<file path="src/rtl/hdmi_in_roi_capture.sv">
// hdmi_in_roi_capture: rebuilds pixel/line coordinates from a decoded HDMI
// input stream, crops a per-frame ROI window and streams the ROI pixels out
// through a first-word-fall-through FIFO. Also flags lines whose active
// length differs from IMG_WIDTH.
module hdmi_in_roi_capture #(
    parameter int unsigned IMG_WIDTH  = 1280,
    parameter int unsigned IMG_HEIGHT = 720,
    parameter int unsigned FIFO_DEPTH = 64
) (
    input  logic        hdmi_pclk,
    input  logic        s_rst_n,
    input  logic [23:0] hdmi_data,
    input  logic        hdmi_hs,
    input  logic        hdmi_vs,
    input  logic        hdmi_de,
    input  logic        roi_en,
    input  logic [15:0] roi_x,
    input  logic [15:0] roi_y,
    input  logic [15:0] roi_w,
    input  logic [15:0] roi_h,
    output logic [23:0] m_data,
    output logic        m_sof,
    output logic        m_eol,
    output logic        m_valid,
    input  logic        m_ready,
    output logic        frame_done,
    output logic        ovf,
    output logic        timing_err
);
    localparam int unsigned AW       = $clog2(FIFO_DEPTH);
    localparam logic [15:0] X_LAST   = 16'(IMG_WIDTH - 1);
    localparam logic [15:0] Y_LAST   = 16'(IMG_HEIGHT - 1);
    localparam logic [15:0] X_FULL   = 16'(IMG_WIDTH);
    localparam logic [15:0] Y_FULL   = 16'(IMG_HEIGHT);
    localparam logic [AW:0] OCC_FULL = (AW + 1)'(FIFO_DEPTH);

    typedef enum logic [1:0] {IDLE, CAPTURE, DRAIN} state_t;

    // hs carries no information this block needs
    logic unused_hs;
    assign unused_hs = hdmi_hs;

    // ---------------- stage 1: input registers ----------------
    logic [23:0] data_r1_q;
    logic        vs_r1_q, vs_r2_q, de_r1_q, de_r2_q;
    logic        sof, de_fall;

    // register the input stream once; the second vs/de stage only feeds edge detection
    always_ff @(posedge hdmi_pclk or negedge s_rst_n) begin
        if (!s_rst_n) begin
            data_r1_q <= '0;
            vs_r1_q   <= 1'b0;
            vs_r2_q   <= 1'b0;
            de_r1_q   <= 1'b0;
            de_r2_q   <= 1'b0;
        end else begin
            data_r1_q <= hdmi_data;
            vs_r1_q   <= hdmi_vs;
            vs_r2_q   <= vs_r1_q;
            de_r1_q   <= hdmi_de;
            de_r2_q   <= de_r1_q;
        end
    end

    assign sof     = vs_r1_q & ~vs_r2_q;
    assign de_fall = de_r2_q & ~de_r1_q;

    // ---------------- coordinates and line-length check ----------------
    logic [15:0] x_q, y_q;
    logic        timing_err_q;

    // x = column of the current stage-1 pixel; at a DE fall x holds the line length
    always_ff @(posedge hdmi_pclk or negedge s_rst_n) begin
        if (!s_rst_n) begin
            x_q          <= '0;
            y_q          <= '0;
            timing_err_q <= 1'b0;
        end else begin
            timing_err_q <= de_fall && (x_q != X_FULL);
            if (sof) begin
                x_q <= '0;
                y_q <= '0;
            end else if (de_fall) begin
                x_q <= '0;
                if (y_q != '1) y_q <= y_q + 16'd1;
            end else if (de_r1_q && x_q != '1) begin
                x_q <= x_q + 16'd1;
            end
        end
    end

    // ---------------- ROI window ----------------
    logic [16:0] xe_sum, ye_sum;
    logic [15:0] xe_d, ye_d;
    logic        roi_empty_d;
    logic [15:0] x0_q, y0_q, xe_q, ye_q;
    logic        roi_empty_q;

    // window end points in 17 bits so x+w cannot wrap, then clipped to the image
    always_comb begin
        xe_sum      = {1'b0, roi_x} + {1'b0, roi_w} - 17'd1;
        ye_sum      = {1'b0, roi_y} + {1'b0, roi_h} - 17'd1;
        xe_d        = (xe_sum > {1'b0, X_LAST}) ? X_LAST : xe_sum[15:0];
        ye_d        = (ye_sum > {1'b0, Y_LAST}) ? Y_LAST : ye_sum[15:0];
        roi_empty_d = (roi_w == '0) || (roi_h == '0) || (roi_x >= X_FULL) || (roi_y >= Y_FULL);
    end

    // latch the window once per frame at SOF
    always_ff @(posedge hdmi_pclk or negedge s_rst_n) begin
        if (!s_rst_n) begin
            x0_q        <= '0;
            y0_q        <= '0;
            xe_q        <= '0;
            ye_q        <= '0;
            roi_empty_q <= 1'b0;
        end else if (sof) begin
            x0_q        <= roi_x;
            y0_q        <= roi_y;
            xe_q        <= xe_d;
            ye_q        <= ye_d;
            roi_empty_q <= roi_empty_d;
        end
    end

    logic in_roi, sof_tag, eol_tag;

    // in-window test on the stage-1 pixel
    always_comb begin
        in_roi  = de_r1_q && !roi_empty_q && (y_q < Y_FULL) &&
                  (x_q >= x0_q) && (x_q <= xe_q) && (y_q >= y0_q) && (y_q <= ye_q);
        sof_tag = (x_q == x0_q) && (y_q == y0_q);
        eol_tag = (x_q == xe_q);
    end

    // ---------------- FSM ----------------
    state_t state_q, state_d;
    logic   capture_act, done_fire, drained, nopulse_q;
    logic   push_q, fifo_empty_q, m_valid_q;

    assign drained = fifo_empty_q && !m_valid_q && !push_q;

    // state register
    always_ff @(posedge hdmi_pclk or negedge s_rst_n) begin
        if (!s_rst_n) state_q <= IDLE;
        else          state_q <= state_d;
    end

    // next state; an SOF outside IDLE re-arms on the new window without flushing
    always_comb begin
        state_d = state_q;
        unique case (state_q)
            IDLE: begin
                if (sof && roi_en) state_d = CAPTURE;
            end
            CAPTURE: begin
                if (sof) state_d = roi_en ? CAPTURE : DRAIN;
                else if (de_fall && (roi_empty_q || y_q == ye_q)) state_d = DRAIN;
            end
            DRAIN: begin
                if (sof) state_d = roi_en ? CAPTURE : DRAIN;
                else if (drained) state_d = IDLE;
            end
            default: state_d = IDLE;
        endcase
    end

    // FSM outputs
    always_comb begin
        capture_act = (state_q == CAPTURE);
        done_fire   = (state_q == DRAIN) && !sof && drained && !nopulse_q;
    end

    // ---------------- stage 2: push ----------------
    logic [25:0] push_word_q;

    // registered push of {sof, eol, data}
    always_ff @(posedge hdmi_pclk or negedge s_rst_n) begin
        if (!s_rst_n) begin
            push_q      <= 1'b0;
            push_word_q <= '0;
        end else begin
            push_q      <= in_roi && capture_act;
            push_word_q <= {sof_tag, eol_tag, data_r1_q};
        end
    end

    // ---------------- FIFO with registered output word ----------------
    // occ counts memory entries plus the output register, so FIFO_DEPTH is the
    // total number of pixels held before drops start.
    logic [25:0] mem_q [FIFO_DEPTH];
    logic [AW:0] wr_ptr_q, wr_ptr_d, rd_ptr_q, rd_ptr_d, occ_q, occ_d;
    logic        fifo_full_q, wr_en, rd_en, pop_out;
    logic [25:0] m_word_q;

    // pointer and occupancy arithmetic
    always_comb begin
        wr_en    = push_q && !fifo_full_q;
        rd_en    = !fifo_empty_q && (!m_valid_q || m_ready);
        pop_out  = m_valid_q && m_ready;
        wr_ptr_d = wr_ptr_q + {{AW{1'b0}}, wr_en};
        rd_ptr_d = rd_ptr_q + {{AW{1'b0}}, rd_en};
        occ_d    = occ_q + {{AW{1'b0}}, wr_en} - {{AW{1'b0}}, pop_out};
    end

    // storage array, no reset needed
    always_ff @(posedge hdmi_pclk) begin
        if (wr_en) mem_q[wr_ptr_q[AW-1:0]] <= push_word_q;
    end

    // pointers, registered flags and the output stage
    always_ff @(posedge hdmi_pclk or negedge s_rst_n) begin
        if (!s_rst_n) begin
            wr_ptr_q     <= '0;
            rd_ptr_q     <= '0;
            occ_q        <= '0;
            fifo_full_q  <= 1'b0;
            fifo_empty_q <= 1'b1;
            m_valid_q    <= 1'b0;
            m_word_q     <= '0;
        end else begin
            wr_ptr_q     <= wr_ptr_d;
            rd_ptr_q     <= rd_ptr_d;
            occ_q        <= occ_d;
            fifo_full_q  <= (occ_d == OCC_FULL);
            fifo_empty_q <= (wr_ptr_d == rd_ptr_d);
            if (rd_en) begin
                m_word_q  <= mem_q[rd_ptr_q[AW-1:0]];
                m_valid_q <= 1'b1;
            end else if (pop_out) begin
                m_valid_q <= 1'b0;
            end
        end
    end

    // ---------------- status ----------------
    logic ovf_q, frame_done_q;

    // sticky overflow, completion pulse, and pulse suppression after an abandoned frame
    always_ff @(posedge hdmi_pclk or negedge s_rst_n) begin
        if (!s_rst_n) begin
            ovf_q        <= 1'b0;
            frame_done_q <= 1'b0;
            nopulse_q    <= 1'b0;
        end else begin
            ovf_q        <= (ovf_q & ~sof) | (push_q & fifo_full_q);
            frame_done_q <= done_fire;
            if (sof) nopulse_q <= (state_q != IDLE) && !roi_en;
        end
    end

    assign m_data     = m_word_q[23:0];
    assign m_eol      = m_word_q[24];
    assign m_sof      = m_word_q[25];
    assign m_valid    = m_valid_q;
    assign frame_done = frame_done_q;
    assign ovf        = ovf_q;
    assign timing_err = timing_err_q;

endmodule

</file>
<file path="config.mk">
export PLATFORM = asap7
export DESIGN_NAME = hdmi_in_roi_capture
export DESIGN_NICKNAME = d
export VERILOG_FILES = /design/src/rtl/hdmi_in_roi_capture.sv
export SDC_FILE = /design/constraint.sdc
export NUM_CORES = 2
export LEC_CHECK = 0
export ABC_AREA = 1
export BUFFER_PORTS_ARGS = -buffer_cell BUFx4_ASAP7_75t_R
export CORE_MARGIN = 1.2
export CORE_UTILIZATION = 45
export CORNER = WC
export CTS_BUF_LIST = BUFx8_ASAP7_75t_R
export DETAILED_ROUTE_END_ITERATION = 12
export MAX_ROUTING_LAYER = M5
export PLACE_DENSITY = 0.76
export SYNTH_ARGS = -nofsm -noshare
export SYNTH_HDL_FRONTEND = slang
export SYNTH_SLANG_ARGS = --single-unit
</file>
<file path="constraint.sdc">
# times in ps, capacitances in fF
create_clock -name hdmi_pclk -period 630 [get_ports hdmi_pclk]
set_input_delay 126 -clock hdmi_pclk [delete_from_list [all_inputs] [get_ports hdmi_pclk]]
set_output_delay 126 -clock hdmi_pclk [all_outputs]
set_load 5 [all_outputs]
</file>
==> out/metrics.csv <==
stage,metric,value,unit
synthesis,ys.flop_type,DFFHQNx1,
worst_setup_path,crit_arrival,763,ps
final_layout,syn_to_final_growth,6.63,%
global_routing,grt_pass1_wl,47700,um
timing,finalSetupTns,-1.13,ps
power_and_ir_drop,clockPowerShare,24.4,%
die,core,2950,um^2
global_routing,grt_max_degree,81,
die,die_height,56.9,um
power_and_ir_drop,pwr-share-comb,43.9,%
timing,worst_slack,-1.13,ps
run,cap_viol_max_count,0,
power_and_ir_drop,peakVddDrop,3690,uV
synthesis,syn_area,1340,um^2
drt,routed_via_density,7.93,
clocking,cts_inserted_buffers,216,
drt,drc,0,
drt,vias,94679,
status,outcome,"finished, violations left",
die,die_x,56.9,um
timing,drv_slew,0,
die,io_pins,125,
clocking,clock_latency,176,ps
worst_setup_path,cp_max_fo,40,
worst_setup_path,slowest_delay,115,ps
worst_setup_path,timing.rr.start,rd_ptr_q[0],
drt,route.m4.wl,4140,um
placed_design,hpwlAfterDp,20700,um
drt,wl_m2,11200,um
clocking,cts_root_buf,BUFx8,
power_and_ir_drop,p_switching,3100,uW
worst_setup_path,endpoint_kind,flip-flop,
drt,routedWlPerCell,2.69,um
timing,worstMarginPinSlew,280,ps
power_and_ir_drop,swShare,34.9,%
placed_design,portBuffers,123,
power_and_ir_drop,total_power,8900,uW
worst_setup_path,critPathSlowestCell,DFFASRHQNx1,
placed_design,gp_congestion,0.643,
worst_setup_path,startpoint,rd_ptr_q[0],
synthesis,postSynthCellCount,10889,
timing,finalSetupViolCount,1,
timing,max_slew_margin,12.5,%
synthesis,ys_types,43,
clocking,clockBufferDepth,3,
status,violations,setup timing,
worst_setup_path,worstPathRequired,761,ps
final_layout,finish.net_count,11251,
global_routing,grt_pass1_vias,85149,
power_and_ir_drop,power_density,6250,nW/um^2
power_and_ir_drop,p_int,5780,uW
worst_setup_path,crit_top_cell,AO21x1,
final_layout,drive_gt1_share,24.3,%
timing,fmax,1580,MHz
clocking,clock_sinks,1861,
min_path,hp-class,input port to flip-flop,
clocking,htreeDepth,4,
die,rows,201,
timing,skew,18.1,ps
timing,fin_crit_sh,100,%
synthesis,synth-seq-cells,1861,
drt,first_pass_iters,5,
drt,drt-total-wl,32200,um
power_and_ir_drop,seq_power_share,31.7,%
worst_setup_path,criticalPathCategory,flip-flop to flip-flop,
timing,min_period,631,ps
drt,wl_m3,16100,um
global_routing,grt_usage,15.1,%
die,start_util,45.2,%
final_layout,diodes,0,
die,die_area,3230,um^2
synthesis,ys_seq_area_share,41.9,%
global_routing,overflow,0,
synthesis,synth_area_per_cell,0.123,um^2
drt,first_iter_violations,2190,
worst_setup_path,cp-start-kind,flip-flop,
timing,grt_setup_unrepaired,false,
clocking,clk_pin_slew,23,ps
drt,drtAntennaViolNets,0,
min_path,min_from,hdmi_data[16],
worst_setup_path,path_cells,BUFx6f -> BUFx6f -> BUFx10 -> NOR2x1 -> AO21x1 -> AO21x1 -> OA21x2 -> OAI21x1 -> AO21x1 -> AO21x1 -> AOI22x1,
synthesis,synthArstFlopShare,10.6,%
synthesis,ys.warnings.count,1,
placed_design,place_ws,-48.4,ps
timing,finalHoldViolations,0,
power_and_ir_drop,p_leak,18.0,uW
timing,holdWs,21.3,ps
clocking,cts_tree,done,
-- metrics by stage --
stage                     std cells  utilization [%]  cell area, um^2
final                         11933             48.2             1420
after CTS                     11927             48.2             1420
after global routing          11933             48.2             1420
after floorplan               11085                -             1340
after global placement        11429             46.0             1360
after detailed placement      11429             46.0             1360
-- synth_stat cells (2+ instances only) --
cell	instances	area share (%)
OR4x1	13	0.099
DFFHQNx1	1664	36
INVx1	1208	4.0
BUFx2	881	4.8
OR3x1	58	0.38
DFFASRHQNx1	197	5.6
AND3x1	68	0.45
OAI22x1	20	0.22
OR2x2	29	0.19
AO22x1	5	0.049
AOI221x1	3	0.046
MAJx2	13	0.13
AO21x1	2361	15
AOI21x1	82	0.72
NOR2x2	10	0.11
OAI21x1	166	1.4
INVx3	2	0.011
AO32x1	13	0.11
NAND2x1	878	5.8
OR5x1	5	0.044
BUFx4	3	0.023
OA21x2	1335	10
FAx1	3	0.046
OA211x2	45	0.39
AND2x4	3	0.033
NOR3x1	3	0.036
AO221x1	24	0.26
NAND2x2	22	0.24
AOI211x1	31	0.41
AND5x1	9	0.079
AND2x2	57	0.37
AOI22x1	24	0.26
NOR2x1	1469	9.6
AND4x1	12	0.092
NAND3x1	17	0.20
BUFx3	9	0.059
XNOR2x2	51	0.61
XOR2x2	91	1.1
-- worst max-delay path: cells and delay by family, from the launching register on --
family	cells	cell delay, ps
flops	1	115
buf+inv	3	161
simple gates	1	26
compound gates	7	239
-- timing repair --
item | 4_1_cts | 5_1_grt
setup endpoints to repair | 10 | 25
setup buffers | 2 | 6
hold buffers | 103 | 0
hold endpoints to repair | 88 | 0
pin swaps | 1 | 3
-- sequential cells by signal, summed over array words and instances, names as in the netlist, 2 cells and up --
| signal | flops |
|---|---|
| y_q | 16 |
| data_r1_q | 24 |
| state_q | 2 |
| x_q | 16 |
| x0_q | 16 |
| wr_ptr_q | 7 |
| y0_q | 16 |
| ye_q | 10 |
| rd_ptr_q | 7 |
| xe_q | 11 |
| push_word_q | 26 |
| m_word_q | 26 |
| occ_q | 7 |
| mem_q | 1664 |
-- power groups by stage --
stage,Clock (uW),Sequential (uW),Combinational (uW)
after CTS,2170,2820,3870
after floorplan,0,2890,3210
after global routing,2270,2820,4040
after global placement,0,2910,3820
final,2170,2820,3910
after detailed placement,0,2910,3850
-- worst paths after layout --
kind	to	slack, ps	cells past startpoint
worst min register to register	push_word_q[14]	56	1
worst min-delay path	data_r1_q[16]	21	3
max in group asynchronous	fifo_empty_q	459	4
min in group asynchronous	push_word_q[17]	27	4
worst max-delay path	m_word_q[12]	-1	11
worst max register to register	m_word_q[12]	-1	11
-- layout by cell type (no fill, tap or decap), drive strengths merged --
| cell | count |
|---|---|
| OAI21 | 166 |
| INV | 1328 |
| AND2 | 60 |
| NOR2 | 1479 |
| AO22 | 5 |
| NAND3 | 17 |
| NOR3 | 3 |
| OR2 | 29 |
| CKINVDC | 6 |
| FA | 3 |
| OA211 | 45 |
| MAJ | 13 |
| TIEHI | 197 |
| AOI22 | 24 |
| AND5 | 9 |
| BUF | 1015 |
| OAI22 | 20 |
| OR4 | 13 |
| AOI211 | 31 |
| OR3 | 58 |
| AO21 | 2361 |
| XOR2 | 91 |
| OA21 | 1335 |
| AND4 | 12 |
| AOI221 | 3 |
| AND3 | 69 |
| AO221 | 24 |
| OR5 | 5 |
| DFFHQN | 1664 |
| DFFASRHQN | 197 |
| AOI21 | 82 |
| NAND2 | 900 |
| XNOR2 | 51 |
| AO32 | 13 |
-- metal layers --
metal / vias up / part of all wire (%) / global-route usage [%]
M1: 35625 / - / -
M2: 52186 / 35 / 26.9
M3: 6326 / 50 / 24.8
M5: 0 / 2.3 / 1.93
M6: 0 / 0 / -
M7: - / 0 / -
M4: 542 / 13 / 2.55
-- final cells by class --
type                            count  area (um^2)
Sequential cell                  1861          560
Tap cell                          605         17.6
Clock inverter                    123         8.24
Timing Repair Buffer              745         71.9
Clock buffer                      270         47.2
Multi-Input combinational cell   6921          657
Inverter                         1211         53.7
Fill cell                       13820         1530
Tie cell                          197         8.62
-- kinds of logic after synthesis --
kind of cell / share of synthesized area [%]
compound gates: 29.6
simple gates: 17.7
buf+inv: 8.89
flops: 41.9
xor+xnor: 1.71
fa+ha+maj: 0.174
other cells: 0.00328
No activity file was read; power rests on OpenSTA's default activity.
